`src/rtl/dcache_pkg.sv`:
```
// Shared types and address/tag field constants for the 2-way, 16-set write-back dcache controller.
package dcache_pkg;

  localparam int unsigned ADDR_W   = 32;
  localparam int unsigned INDEX_W  = 4;
  localparam int unsigned OFFSET_W = 5;
  localparam int unsigned TAG_W    = ADDR_W - INDEX_W - OFFSET_W;
  localparam int unsigned LINE_W   = 256;
  localparam int unsigned WORD_W   = 32;
  localparam int unsigned WSEL_W   = 3;
  localparam int unsigned STAG_W   = TAG_W + 2;

  // SRAM tag word layout: {valid, dirty, tag}
  localparam int unsigned VALID_BIT = 24;
  localparam int unsigned DIRTY_BIT = 23;

  // CPU byte address fields: [31:9] tag, [8:5] index, [4:2] word
  localparam int unsigned TAG_LSB   = 9;
  localparam int unsigned INDEX_LSB = 5;
  localparam int unsigned WORD_LSB  = 2;

  typedef enum logic [1:0] {IDLE, WB, REFILL, FILL} state_t;

  function automatic logic [ADDR_W-1:0] line_addr(input logic [TAG_W-1:0] tag,
                                                  input logic [INDEX_W-1:0] index);
    return {tag, index, {OFFSET_W{1'b0}}};
  endfunction

endpackage

```
`src/rtl/dcache_word_merge.sv`:
```
// Combinational word select for loads and word replace for stores within a cache line.
module dcache_word_merge
  import dcache_pkg::*;
(
  input  logic [LINE_W-1:0] line,
  input  logic [WSEL_W-1:0] sel,
  input  logic [WORD_W-1:0] wdata,
  output logic [WORD_W-1:0] rdata,
  output logic [LINE_W-1:0] merged
);

  always_comb begin
    rdata  = line[sel*WORD_W +: WORD_W];
    merged = line;
    merged[sel*WORD_W +: WORD_W] = wdata;
  end

endmodule

```
`src/rtl/dcache_ctrl.sv`:
```
// Write-back, write-allocate dcache miss/hit sequencer. Define DCACHE_STATS_EN to add
// hit/miss/write-back event counters (hit_cnt_o, miss_cnt_o, wb_cnt_o).
module dcache_ctrl
  import dcache_pkg::*;
(
  input  logic                clk_i,
  input  logic                rst_i,
  input  logic                cpu_req_i,
  input  logic                cpu_we_i,
  input  logic [ADDR_W-1:0]   cpu_addr_i,
  input  logic [WORD_W-1:0]   cpu_data_i,
  output logic [WORD_W-1:0]   cpu_data_o,
  output logic                cpu_stall_o,
  output logic [INDEX_W-1:0]  sram_addr_o,
  output logic [STAG_W-1:0]   sram_tag_o,
  output logic [LINE_W-1:0]   sram_data_o,
  output logic                sram_enable_o,
  output logic                sram_write_o,
  input  logic [STAG_W-1:0]   sram_tag_i,
  input  logic [LINE_W-1:0]   sram_data_i,
  input  logic                sram_hit_i,
  output logic                mem_enable_o,
  output logic                mem_write_o,
  output logic [ADDR_W-1:0]   mem_addr_o,
  output logic [LINE_W-1:0]   mem_data_o,
  input  logic [LINE_W-1:0]   mem_data_i,
  input  logic                mem_ack_i
`ifdef DCACHE_STATS_EN
  ,
  output logic [31:0]         hit_cnt_o,
  output logic [31:0]         miss_cnt_o,
  output logic [31:0]         wb_cnt_o
`endif
);

  state_t              state;
  logic [TAG_W-1:0]    miss_tag;
  logic [INDEX_W-1:0]  miss_index;
  logic [LINE_W-1:0]   line_q;
  logic [TAG_W-1:0]    cpu_tag;
  logic [INDEX_W-1:0]  cpu_index;
  logic [WORD_W-1:0]   rd_word;
  logic [LINE_W-1:0]   merged_line;
  logic                idle;
  logic                hit_now;
  logic                miss_now;
  logic                victim_dirty;

  assign cpu_tag      = cpu_addr_i[TAG_LSB +: TAG_W];
  assign cpu_index    = cpu_addr_i[INDEX_LSB +: INDEX_W];
  assign idle         = (state == IDLE);
  assign hit_now      = idle & cpu_req_i & sram_hit_i;
  assign miss_now     = idle & cpu_req_i & ~sram_hit_i;
  assign victim_dirty = sram_tag_i[VALID_BIT] & sram_tag_i[DIRTY_BIT];

  dcache_word_merge u_merge (
    .line   (sram_data_i),
    .sel    (cpu_addr_i[WORD_LSB +: WSEL_W]),
    .wdata  (cpu_data_i),
    .rdata  (rd_word),
    .merged (merged_line)
  );

  // line_q holds the victim line through WB, then is overwritten by the refill line
  always_ff @(posedge clk_i or posedge rst_i) begin
    if (rst_i) begin
      state        <= IDLE;
      mem_enable_o <= 1'b0;
      mem_write_o  <= 1'b0;
      mem_addr_o   <= '0;
      line_q       <= '0;
      miss_tag     <= '0;
      miss_index   <= '0;
    end else begin
      case (state)
        IDLE: if (miss_now) begin
          line_q       <= sram_data_i;
          miss_tag     <= cpu_tag;
          miss_index   <= cpu_index;
          mem_enable_o <= 1'b1;
          if (victim_dirty) begin
            state       <= WB;
            mem_write_o <= 1'b1;
            mem_addr_o  <= line_addr(sram_tag_i[TAG_W-1:0], cpu_index);
          end else begin
            state       <= REFILL;
            mem_write_o <= 1'b0;
            mem_addr_o  <= line_addr(cpu_tag, cpu_index);
          end
        end
        WB: if (mem_ack_i) begin
          state       <= REFILL;
          mem_write_o <= 1'b0;
          mem_addr_o  <= line_addr(miss_tag, miss_index);
        end
        REFILL: if (mem_ack_i) begin
          state        <= FILL;
          line_q       <= mem_data_i;
          mem_enable_o <= 1'b0;
        end
        FILL: state <= IDLE;
        default: state <= IDLE;
      endcase
    end
  end

  assign mem_data_o    = line_q;
  assign cpu_stall_o   = cpu_req_i & ~(idle & sram_hit_i);
  assign cpu_data_o    = cpu_req_i ? rd_word : '0;
  assign sram_addr_o   = cpu_index;
  assign sram_enable_o = cpu_req_i | ~idle;

  always_comb begin
    sram_write_o = 1'b0;
    sram_tag_o   = {1'b1, 1'b0, cpu_tag};
    sram_data_o  = merged_line;
    if (state == FILL) begin
      sram_write_o = 1'b1;
      sram_tag_o   = {1'b1, 1'b0, miss_tag};
      sram_data_o  = line_q;
    end else if (hit_now & cpu_we_i) begin
      sram_write_o = 1'b1;
      sram_tag_o   = {1'b1, 1'b1, cpu_tag};
    end
    if (rst_i) sram_write_o = 1'b0;
  end

`ifdef DCACHE_STATS_EN
  always_ff @(posedge clk_i or posedge rst_i) begin
    if (rst_i) begin
      hit_cnt_o  <= '0;
      miss_cnt_o <= '0;
      wb_cnt_o   <= '0;
    end else begin
      if (hit_now) hit_cnt_o <= hit_cnt_o + 32'd1;
      if (miss_now) miss_cnt_o <= miss_cnt_o + 32'd1;
      if (miss_now & victim_dirty) wb_cnt_o <= wb_cnt_o + 32'd1;
    end
  end
`endif

endmodule

```
`config.mk`:
```
export PLATFORM = ihp-sg13g2
export DESIGN_NAME = dcache_ctrl
export DESIGN_NICKNAME = d
export VERILOG_FILES = /design/src/rtl/dcache_pkg.sv /design/src/rtl/dcache_word_merge.sv /design/src/rtl/dcache_ctrl.sv
export SDC_FILE = /design/constraint.sdc
export NUM_CORES = 1
export LEC_CHECK = 0
export BUFFER_PORTS_ARGS = -buffer_cell sg13g2_buf_2
export CELL_PAD_IN_SITES_DETAIL_PLACEMENT = 2
export CELL_PAD_IN_SITES_GLOBAL_PLACEMENT = 2
export CORE_AREA = 20 20 401 404
export DETAILED_ROUTE_END_ITERATION = 7
export DIE_AREA = 0 0 421 424
export MAX_ROUTING_LAYER = Metal4
export PLACE_DENSITY_LB_ADDON = 0.1
export SETUP_SLACK_MARGIN = 0.02
export SLEW_MARGIN = 10
export SYNTH_ARGS = -nofsm -noshare
export SYNTH_HDL_FRONTEND = slang
export SYNTH_HIERARCHICAL = 1
export SYNTH_SLANG_ARGS = --single-unit
```
`constraint.sdc`:
```
create_clock -name clk_i -period 7 [get_ports clk_i]
set_clock_uncertainty 0.1 [all_clocks]
set_input_delay 0.35 -clock clk_i [delete_from_list [all_inputs] [get_ports clk_i]]
set_output_delay 0.35 -clock clk_i [all_outputs]
set_load 0.05 [all_outputs]
```
# Yosys cells after proc, flatten, opt, wreduce, memory -nomap -nowiden

Index checks and enable logic that the tools add are counted.

Flip-flop bits (word level): 319
Output and inout bits: 610
Input bits: 607
Logic and storage cells: 61

Mux-type cells: 26
Reduce and logical (&&, ||, !) cells: 7
Equality and inequality tests: 6
Bitwise operators: 11
Add/subtract/negate cells: 1
Shift operators: 3

Operator list:

| kind                      | count |
|---|---|
| $mux 256                  | 3 |
| $pmux 256 s2              | 1 |
| $bwmux 256                | 1 |
| $shift 32x34->256 const A | 1 |
| $shiftx 256x9->32         | 1 |
| $shiftx 32x34->256        | 1 |
| $mux 32                   | 4 |
| $pmux 32 s2               | 1 |
| $mux 24                   | 2 |
| $neg 8->34                | 1 |
| $reduce_and 3->1          | 3 |
| $mux 2                    | 4 |
| $pmux 2 s4                | 1 |
| $and 1x1->1               | 7 |
| $mux 1                    | 7 |
| $eq 2x2->1 const B        | 2 |
| $ne 2x2->1 const B        | 2 |
| $pmux 1 s2                | 2 |
| $reduce_bool 2->1         | 2 |
| $not 1->1                 | 3 |
| $eq 2x1->1 const B        | 1 |
| $logic_not 2->1           | 1 |
| $ne 2x1->1 const B        | 1 |
| $reduce_and 2->1          | 1 |
| $or 1x1->1                | 1 |

# Longest topological paths before layout

Gate-level depths: netlist of run 1.

Depth after elaboration: 7
Gate-level depth with buffers: 8

# Cells and area by module

Netlist of run 1, hierarchy kept.

By module, submodules not included:

| module            | area each (um^2) | cells an instance | instances |
|---|---|---|---|
| dcache_ctrl       | 34,850.9         | 1,454             | 1 |
| dcache_word_merge | 10,019.1         | 648               | 1 |

# Least setup slack after synthesis of run 1

No wires, ideal clock.

Path type: input -> output
Start point: input cpu_addr_i[4]
End point: output sram_data_o[10]
Cell stages on the path: 6
Slack: 5.297 ns
Data arrival time: 1.253 ns
Path through: buf_16 -> buf_16 -> nor3_2 -> buf_8 -> mux2_1 -> mux2_1

Cells in the longest elaborated chain, start to end: 4
Elaborated cells on any way between the ends: 5
Those cells by class: add/sub (1); shift (2); mux (2)

Ends and longest elaborated chain:

| what                                                           | RTL line                | RTL |
|---|---|---|
| start: declaration                                             | dcache_ctrl.sv:10       | `input logic [ADDR_W-1:0] cpu_addr_i,` |
| $neg 8->34 (*)                                                 | dcache_word_merge.sv:15 | `merged[sel*WORD_W +: WORD_W] = wdata;` |
| $shiftx 32x34->256 / $shift 32x34->256 (equally long branches) | dcache_word_merge.sv:15 |  |
| $bwmux 256 (*)                                                 | dcache_word_merge.sv:15 |  |
| via merged_line[10]                                            | dcache_ctrl.sv:43       | `logic [LINE_W-1:0] merged_line;` |
| $mux 256 (*)                                                   | dcache_ctrl.sv:117      | `if (state == FILL) begin` |
| end: declaration                                               | dcache_ctrl.sv:16       | `output logic [LINE_W-1:0] sram_data_o,` |

Mark *: on every way through the listed nets, which the timed path passes. The rest lies on a longest branch.

# Worst setup path in the final report of run 1

Start point: input cpu_addr_i[2]
End point: output sram_data_o[65]

Same word-level chain as after synthesis.

==> results of run 1 <==
[per-layer routing]
layer / global-route usage, % / vias to the layer above / part of all wire (%)
Metal3: 23.2 / 277 / 47
Metal4: 0.205 / 0 / 1.4
Metal2: 32.0 / 11400 / 51
Metal1: - / 10500 / -
Metal5: - / - / 0
[final timing paths]
check | from | end | slack, ns | cells after the start
worst max register to register | state[0]$_DFFE_PP0P_ | mem_data_o[137]$_DFFE_PP0P_ | 4.16 | 11
worst max-delay path | cpu_addr_i[2] | sram_data_o[65] | 3.69 | 9
min in group asynchronous | rst_i | miss_index[0]$_DFFE_PP0P_ | 0.48 | 3
worst min register to register | mem_addr_o[23]$_DFFE_PP0P_ | mem_addr_o[23]$_DFFE_PP0P_ | 0.18 | 2
max in group asynchronous | rst_i | mem_data_o[95]$_DFFE_PP0P_ | 4.92 | 8
worst min-delay path | cpu_addr_i[18] | miss_tag[9]$_DFFE_PP0P_ | 0.17 | 2
[registers in the layout (all words and copies together), names as in the netlist]
register / cells
mem_addr_o: 27
mem_data_o: 256
mem_enable_o: 1
mem_write_o: 1
miss_index: 4
miss_tag: 23
state: 2
[worst reg2reg max path: stages (launching register included)]
cell      delay, ns
dfrbpq_1       0.22
buf_1          0.14
nor2_2         0.20
nand2_2        0.13
nand2_2        0.14
buf_1          0.22
buf_1          0.26
buf_1          0.29
buf_1          0.27
buf_1          0.27
buf_1          0.27
mux2_1         0.21
[power groups by stage]
stage / logic (mW) / clock network [mW] / registers (mW)
2_1_floorplan: 3.80 / 0 / 5.41
6_report: 6.56 / 1.65 / 4.32
3_3_place_gp: 6.49 / 0 / 4.30
5_1_grt: 6.84 / 1.72 / 4.40
4_1_cts: 6.57 / 1.66 / 4.32
3_5_place_dp: 6.56 / 0 / 4.32
[placed cells by master (no fill, tap or decap)]
cell type,synthesis,final
and3_1,33,33
tiehi,1,1
nand3_1,33,33
mux4_1,32,32
nand2_2,3,3
nor2_2,1,1
nand2b_1,34,34
a21oi_1,30,30
a21o_1,1,1
buf_1,60,290
nand2_1,32,32
nor3_2,2,2
nor2_1,24,24
antennanp,0,1
nor2b_2,1,1
inv_4,1,1
a22oi_1,2,2
mux2_1,1161,1161
dfrbpq_1,314,314
or2_1,64,64
buf_16,27,50
nand4_1,1,1
and2_1,39,39
buf_2,29,1208
tielo,1,5
nand3b_1,2,2
nor2b_1,3,3
inv_1,36,36
o21ai_1,30,30
[area by class of cell]
class	count	area, sq um
fill	9476	87500
multi-input combinational	1528	25400
sequential	314	15400
timing repair buffer	1498	13100
clock buffer	50	2270
inverter	37	207
tie	6	43.5
antenna	1	5.44
[kinds of logic (layout without fill, tap and decap cells)]
kind of cell / count (synthesis) / after routing
flops: 314 / 314
compound gates: 63 / 63
other cells: 2 / 7
mux: 1193 / 1193
simple gates: 272 / 272
buf+inv: 258 / 1585
[metrics by stage]
step	area [sq um]	hold WS (ns)	setup WS [ns]
finish	56400	0.170	3.69
global route	56400	0.0835	3.45
CTS	56300	0.0862	3.60
detailed placement	54100	0.175	3.61
global placement	54100	0.173	3.64
floorplan	44900	0.198	1.05
==> results.py, run 1 <==
metrics = {
    "detailed_routing": {
        "route.metal4.wl_microns": 2840,
        "ant_nets": 0,
        "first_pass_iters": 4,
        "wl_metal3_microns": 93000,
        "num_vias": 22200,
        "drt-metal2-wl_microns": 101000,
        "routed_wl_microns": 197000,
        "drt_iter0_markers": 1165,
        "routed_via_density": 6.46,
        "drcViolationCount": 0,
        "wl_per_cell_microns": 57.3,
    },
    "sta": {
        "relSlewSlack_pct": 75.1,
        "clock.fmax_mhz": 303,
        "report.final.slew_viol_count": 0,
        "period_needed_ns": 3.31,
        "tns_ns": 0,
        "rsz0062_at_grt": "no",
        "tightest_slew_ns": 0.624,
        "drv_fanout": 0,
        "hold_viol_final": 0,
        "setup_viol": 0,
        "fin_crit_sh_pct": 47.2,
    },
    "logic_synthesis": {
        "synth_common_cells": "mux2_1, dfrbpq_1, or2_1",
        "ys_types": 30,
        "syn-cell-area_sq_um": 44900,
        "yosysSeqAreaShare_pct": 34.3,
        "synth_xor_xnor_area_share_pct": 0,
        "ys_ff_latch": 314,
        "synthSimpleGateAreaFrac_pct": 5.62,
        "synth_compound_area_share_pct": 1.29,
        "muxShareOfSynthArea_pct": 49.7,
        "syn_inst": 2102,
        "synth.area.top_cells": "mux2_1, dfrbpq_1, buf_16",
        "yosysMostFrequentCell": "mux2_1",
        "synth_comb_area_leader": "multiplexers",
        "yosys_warnings": 4,
        "ys.flop_type": "dfrbpq_1",
        "synth.largest_area_cell": "mux2_1",
        "synthDominantCellAreaShare_pct": 46.9,
        "syn_avg_cell_area_sq_um": 21.3,
    },
    "power_and_ir_drop": {
        "clkPwrFrac_pct": 13.2,
        "pwr-share-seq_pct": 34.5,
        "power.net_switching_mw": 5.23,
        "p_int_mw": 7.30,
        "power_density_nw_per_um2": 222,
        "fin_total_pwr_mw": 12.5,
        "pwr-share-comb_pct": 52.4,
        "leakage_nw": 5800,
        "power.share.switching_pct": 41.7,
        "vdd_drop_max_mv": 2.99,
    },
    "die": {
        "rows": 100,
        "dieWidth_microns": 421,
        "core-area_sq_um": 144000,
        "floorplan.initialDensity_pct": 31.2,
        "die_y_microns": 424,
        "die-area_sq_um": 179000,
        "ios": 1217,
        "tap_cells": 0,
    },
    "place": {
        "io_buffer_count": 1208,
        "place_inst": 3383,
        "routabilityCongestion": 0.817,
        "hpwl_microns": 170000,
    },
    "cts": {
        "cts_hold_buffers": 0,
        "cts_max_level": 3,
        "cts_resized": 0,
        "cts_sinks": 314,
        "postCtsSetupRepairBufs": 0,
        "clk_pin_slew_ns": 0.02,
        "cts_tree": "done",
        "clockBufferDepth": 3,
        "cts_root_buf": "buf_16",
        "numCtsBuffers": 49,
        "clk_latency_ns": 0.29,
    },
    "global_routing": {
        "antenna_found_initial": 1,
        "grt_first_pass_wirelength_microns": 259000,
        "grt_start_max_net_pins": 9,
        "grt-ovfl-total": 0,
        "track_usage_pct": 18.9,
        "grt_pass1_vias": 24700,
    },
    "worst_setup_path": {
        "crit_fanout": 8,
        "cp_slowest_cell": "nor2b_1",
        "end_kind": "output port",
        "arrival_ns": 2.86,
        "critical_path_class": "in2out",
        "cp-start-kind": "input pin",
        "worstPathCellList": "buf_2, nor2b_1, and2_1, buf_1, buf_1, buf_1, mux2_1, mux2_1, buf_2",
        "slowest_delay_ns": 0.45,
        "crit_path_frequent_cell": "buf_1",
        "crit_buf_inv": 5,
        "critPathTopFamily": "buffers and inverters",
        "critPathRequiredTime_ns": 6.55,
    },
    "final_layout": {
        "final_core_util_pct": 39.2,
        "fin_cells": 3434,
        "layout-drive-gt1-share_pct": 36.9,
        "num-nets-final": 4041,
        "area_growth_pct": 25.6,
    },
    "status": {
        "status": "finished clean",
    },
    "run": {
        "cap_violations": 0,
    },
    "hold_path": {
        "hp-class": "in2reg",
    },
}
Power figures use the tool's default switching activity.
==> run 2, diff against run 1 <==
Settings changed: ABC_AREA from default to 1, CORE_AREA 20 20 401 404 to default, CORE_MARGIN from default to 20, CORE_UTILIZATION from default to 30, DIE_AREA 0 0 421 424 to default.
Clock period 7 ns to 3.2 ns, I/O delays scaled along.
==> run 2 against run 1 <==
Compared with the run above: setup slack lost 3.0 ns; non-clock buffer count increased by 506; sequential power rose by 110%; die area is 7.5% higher; core utilization grew 2.4 points; global-route usage is 2.1 points higher; clock-buffer cell count unchanged; first-iteration DRC count grew 69%; highest routed layer unchanged.
==> results.py, run 2 <==
metrics = {
    "logic_synthesis": {
        "ys_types": 24,
        "syn_avg_cell_area_sq_um": 13.8,
        "ys_ff_latch": 314,
        "synth_common_cells": "o21ai_1, nand2_1, dfrbpq_1",
        "synth.area.top_cells": "dfrbpq_1, o21ai_1, mux2_1",
        "syn_inst": 3434,
        "yosysSeqAreaShare_pct": 32.4,
        "synth.largest_area_cell": "dfrbpq_1",
        "yosys_warnings": 4,
        "syn-cell-area_sq_um": 47500,
        "ys.flop_type": "dfrbpq_1",
        "yosysMostFrequentCell": "o21ai_1",
        "synthDominantCellAreaShare_pct": 32.4,
    },
    "final_layout": {
        "seq_area_sq_um": 15400,
        "layout-drive-gt1-share_pct": 33.1,
        "multi_input_area_sq_um": 26400,
        "final_cell_mix": "buf_2, o21ai_1, buf_1",
        "fin_cells": 5187,
        "fin_area_sq_um": 64900,
        "largest_register_ffs": 256,
        "area_growth_pct": 36.6,
        "nFillCells": 10900,
        "mostFrequentLayoutCell": "buf_2",
        "num-nets-final": 5794,
    },
    "power_and_ir_drop": {
        "fin_total_pwr_mw": 28.7,
        "vdd_drop_max_mv": 25.6,
        "leakage_nw": 6020,
        "power_density_nw_per_um2": 442,
    },
    "cts": {
        "clockBufferDepth": 3,
        "postCtsSetupRepairBufs": 0,
        "clk_latency_ns": 0.29,
        "numCtsBuffers": 49,
        "cts_tree": "done",
        "cts_max_level": 3,
        "cts_root_buf": "buf_16",
        "cts_resized": 0,
        "clk_pin_slew_ns": 0.02,
        "cts_sinks": 314,
    },
    "detailed_routing": {
        "drcViolationCount": 0,
        "routed_via_density": 6.06,
        "first_pass_iters": 5,
        "routed_wl_microns": 237000,
        "drt_iter0_markers": 1974,
        "ant_nets": 0,
        "wl_per_cell_microns": 45.6,
        "num_vias": 31400,
    },
    "place": {
        "io_buffer_count": 1208,
        "placed_cell_area_sq_um": 57500,
        "routabilityCongestion": 0.798,
        "hpwl_microns": 202000,
        "place_inst": 4822,
    },
    "global_routing": {
        "track_usage_pct": 21.0,
        "antenna_found_initial": 0,
        "grt_first_pass_wirelength_microns": 313000,
        "grt_pass1_vias": 32500,
        "grt-ovfl-total": 0,
        "grt_start_max_net_pins": 9,
    },
    "sta": {
        "rsz0062_at_grt": "no",
        "relSlewSlack_pct": 80.1,
        "tightest_slew_ns": 0.499,
        "whs_ns": 0.0614,
        "setup_viol": 0,
        "period_needed_ns": 2.48,
        "tns_ns": 0,
        "clock.fmax_mhz": 403,
        "report.final.slew_viol_count": 0,
        "hold_viol_final": 0,
        "drv_fanout": 0,
        "fin_crit_sh_pct": 77.6,
    },
    "die": {
        "floorplan.initialDensity_pct": 30.4,
        "die-area_sq_um": 192000,
        "tap_cells": 0,
        "ios": 1217,
        "rows": 104,
        "core-area_sq_um": 156000,
        "dieWidth_microns": 438,
        "die_y_microns": 438,
    },
    "worst_setup_path": {
        "cp-start-kind": "input pin",
        "arrival_ns": 2.22,
        "critical_path_class": "in2out",
        "critPathRequiredTime_ns": 2.94,
        "end_kind": "output port",
        "crit_fanout": 8,
    },
    "run": {
        "cap_violations": 0,
    },
    "hold_path": {
        "hp-class": "in2reg",
    },
    "status": {
        "status": "finished clean",
    },
}
[run 2: cell type report]
class                      count  share of cell area, %
clock buffer                  50                   3.49
tie                            6                 0.0671
inverter                     199                   1.69
sequential                   314                   23.7
antenna                        1                0.00838
multi-input combinational   2613                   40.7
timing repair buffer        2004                   30.3
[run 2: path summary, 6_finish.rpt]
check	startpoint	endpoint	slack, ns	depth (start not counted)
worst max register to register	state[0]$_DFFE_PP0P_	mem_data_o[236]$_DFFE_PP0P_	0.92	11
max in group asynchronous	rst_i	mem_data_o[111]$_DFFE_PP0P_	1.85	6
worst min-delay path	mem_data_i[229]	mem_data_o[229]$_DFFE_PP0P_	0.06	3
min in group asynchronous	rst_i	mem_addr_o[11]$_DFFE_PP0P_	0.28	3
worst min register to register	mem_write_o$_DFFE_PP0P_	mem_write_o$_DFFE_PP0P_	0.19	2
worst max-delay path	cpu_addr_i[2]	cpu_data_o[3]	0.72	12
[run 2: logic make-up after synthesis]
family	synth area share (%)
mux	9.77
other cells	0.0305
buf+inv	12.0
simple gates	26.8
flops	32.4
compound gates	19.1
[run 2: worst max-delay path, stage by stage]
cell and delay (ns):
buf_2 0.07, buf_1 0.16, nand2_1 0.45, buf_1 0.23
buf_1 0.19, buf_1 0.19, o21ai_1 0.26, nor2_1 0.15
nor2_1 0.09, nand2_1 0.06, inv_1 0.05, buf_2 0.16
[run 2: timing repair]
action                     in CTS  in global routing
hold endpoints to repair      276                  0
hold buffers                  314                  0
setup endpoints to repair       0                  0
[run 2: metal layers]
| layer | track usage (%) | wire, microns |
|---|---|---|
| Metal2 | 38.5 | 128000 |
| Metal3 | 23.2 | 101000 |
| Metal5 | - | 0 |
| Metal4 | 0.695 | 8380 |
[run 2: metrics by stage]
stage / utilization [%] / setup slack, ns
2_1_floorplan: - / 0.0595
3_3_place_gp: 36.8 / 0.833
3_5_place_dp: 36.8 / 0.755
4_1_cts: 41.6 / 0.748
5_1_grt: 41.6 / 0.619
6_report: 41.6 / 0.716
[run 2: power by group]
part	total, mW	switching [mW]	internal [mW]
Clock	3.66	1.38	2.28
Sequential	8.86	1.05	7.82
Combinational	16.2	11.2	5.06
Total	28.7	13.6	15.1
==> run 3, diff against run 2 <==
Clock period 3.2 ns to 2.3 ns, I/O delays scaled along.
==> run 3 against run 2 <==
Compared with the run above: critical endpoint is now sram_data_o[44]; flip-flop and latch count unchanged; total power is 48% higher; non-clock buffer count up 258; core utilization rose by 2.6 points; clock-buffer cell count unchanged; critical path type is now reg2out; sequential share of layout area down 1.4 points; setup slack worse by 0.46 ns.
==> results.py, run 3 (same netlist as run 2, synthesis figures left out) <==
metrics = {
    "cts": {
        "numCtsBuffers": 49,
        "clockBufferDepth": 3,
        "cts_sinks": 314,
        "cts_tree": "done",
        "cts_root_buf": "buf_16",
        "clk_latency_ns": 0.30,
        "cts_max_level": 3,
        "clk_pin_slew_ns": 0.03,
    },
    "place": {
        "routabilityCongestion": 0.794,
        "io_buffer_count": 1208,
        "pre_cts_ws_ns": 0.252,
        "hpwl_microns": 206000,
    },
    "final_layout": {
        "diodes": 0,
        "nFillCells": 10700,
        "seq_area_sq_um": 15400,
        "largest_register_ffs": 256,
        "multi_input_area_sq_um": 26400,
        "num-nets-final": 6052,
        "area_growth_pct": 45.1,
        "final_cell_mix": "buf_2, o21ai_1, dlygate4sd3_1",
        "mostFrequentLayoutCell": "buf_2",
        "layout-drive-gt1-share_pct": 32.6,
        "final_core_util_pct": 44.2,
    },
    "sta": {
        "tightest_slew_ns": 0.327,
        "whs_ns": 0.0658,
        "setup_ws_ns": 0.258,
        "drv_fanout": 0,
        "hold_viol_final": 0,
        "clock.fmax_mhz": 490,
        "tns_ns": 0,
        "report.final.slew_viol_count": 0,
        "rsz0062_at_grt": "no",
        "period_needed_ns": 2.04,
        "relSlewSlack_pct": 86.9,
        "setup_viol": 0,
        "fin_crit_sh_pct": 88.8,
    },
    "global_routing": {
        "grt_first_pass_wirelength_microns": 330000,
        "track_usage_pct": 22.1,
        "antenna_found_initial": 0,
        "grt_pass1_vias": 33900,
        "grt_start_max_net_pins": 9,
        "grt-ovfl-total": 0,
    },
    "detailed_routing": {
        "routed_wl_microns": 249000,
        "num_vias": 33000,
        "ant_nets": 0,
        "drt_iter0_markers": 2275,
        "route.metal4.wl_microns": 11400,
        "wl_per_cell_microns": 45.7,
        "first_pass_iters": 5,
        "wl_metal3_microns": 103000,
        "drcViolationCount": 0,
        "drt-metal2-wl_microns": 134000,
        "routed.top_layer": "Metal4",
        "routed_via_density": 6.05,
    },
    "die": {
        "floorplan.initialDensity_pct": 30.4,
        "ios": 1217,
        "die_y_microns": 438,
        "core-area_sq_um": 156000,
        "tap_cells": 0,
        "die-area_sq_um": 192000,
        "rows": 104,
        "dieWidth_microns": 438,
    },
    "worst_setup_path": {
        "end_kind": "output port",
        "critPathRequiredTime_ns": 2.09,
        "cp-start-kind": "flop",
        "critical_path_class": "reg2out",
        "arrival_ns": 1.83,
        "crit_fanout": 7,
        "reg2reg_depth": 11,
    },
    "hold_path": {
        "worst_hold_path.num_cells": 4,
        "hp-class": "in2reg",
    },
    "run": {
        "cap_violations": 0,
    },
    "power_and_ir_drop": {
        "power_density_nw_per_um2": 618,
        "vdd_drop_max_mv": 21.3,
        "leakage_nw": 5850,
    },
    "status": {
        "status": "finished clean",
    },
}
==> run 3: cell type report <==
type / instances / area share [%]
inverter: 199 / 1.59
multi-input combinational: 2613 / 38.3
sequential: 314 / 22.3
tie: 6 / 0.0631
timing repair buffer: 2262 / 34.4
clock buffer: 50 / 3.29
==> run 3: where the power goes <==
part / internal (mW) / total (mW) / switching (mW)
clock: 3.17 / 5.12 / 1.95
sequential: 10.9 / 12.3 / 1.47
combinational: 9.01 / 25.1 / 16.1
total: 23.1 / 42.6 / 19.6
==> run 3: stage by stage <==
step | total power, mW | cells | cell area (sq um)
2_1_floorplan | 28.0 | 3438 | 47600
3_3_place_gp | 33.9 | 4876 | 58200
3_5_place_dp | 34.3 | 4876 | 58200
4_1_cts | 42.0 | 5442 | 68900
5_1_grt | 44.3 | 5444 | 69000
6_report | 42.6 | 5444 | 69000
==> run 3: repair_timing <==
| action | CTS | global route |
|---|---|---|
| hold endpoints to repair | 311 | 0 |
| hold buffers | 516 | 0 |
| resized for setup | 1 | 3 |
| endpoints found under the setup margin | 17 | 36 |
| setup buffers | 0 | 2 |
==> run 3: worst max-delay path, stage by stage (launching register included) <==
cell and delay [ns]:
dfrbpq_1 0.23, buf_1 0.19, nand2_2 0.19, buf_4 0.17
buf_1 0.17, buf_1 0.22, mux2_1 0.20, buf_2 0.16
==> run 3: final timing paths <==
check	start	endpoint	slack (ns)
hold / removal	sram_data_i[47]	mem_data_o[47]$_DFFE_PP0P_	0.07
max in group asynchronous	rst_i	mem_data_o[148]$_DFFE_PP0P_	0.92
min in group asynchronous	rst_i	mem_data_o[123]$_DFFE_PP0P_	0.42
setup reg to reg	state[0]$_DFFE_PP0P_	mem_data_o[127]$_DFFE_PP0P_	0.27
hold reg to reg	mem_addr_o[30]$_DFFE_PP0P_	mem_addr_o[30]$_DFFE_PP0P_	0.19
setup / recovery	state[0]$_DFFE_PP0P_	sram_data_o[44]	0.26
==> run 3: layer usage <==
| metal | vias to the layer above | global-route usage (%) |
|---|---|---|
| Metal5 | - | - |
| Metal2 | 16400 | 41.1 |
| Metal1 | 15600 | - |
| Metal4 | 0 | 0.989 |
| Metal3 | 887 | 23.8 |
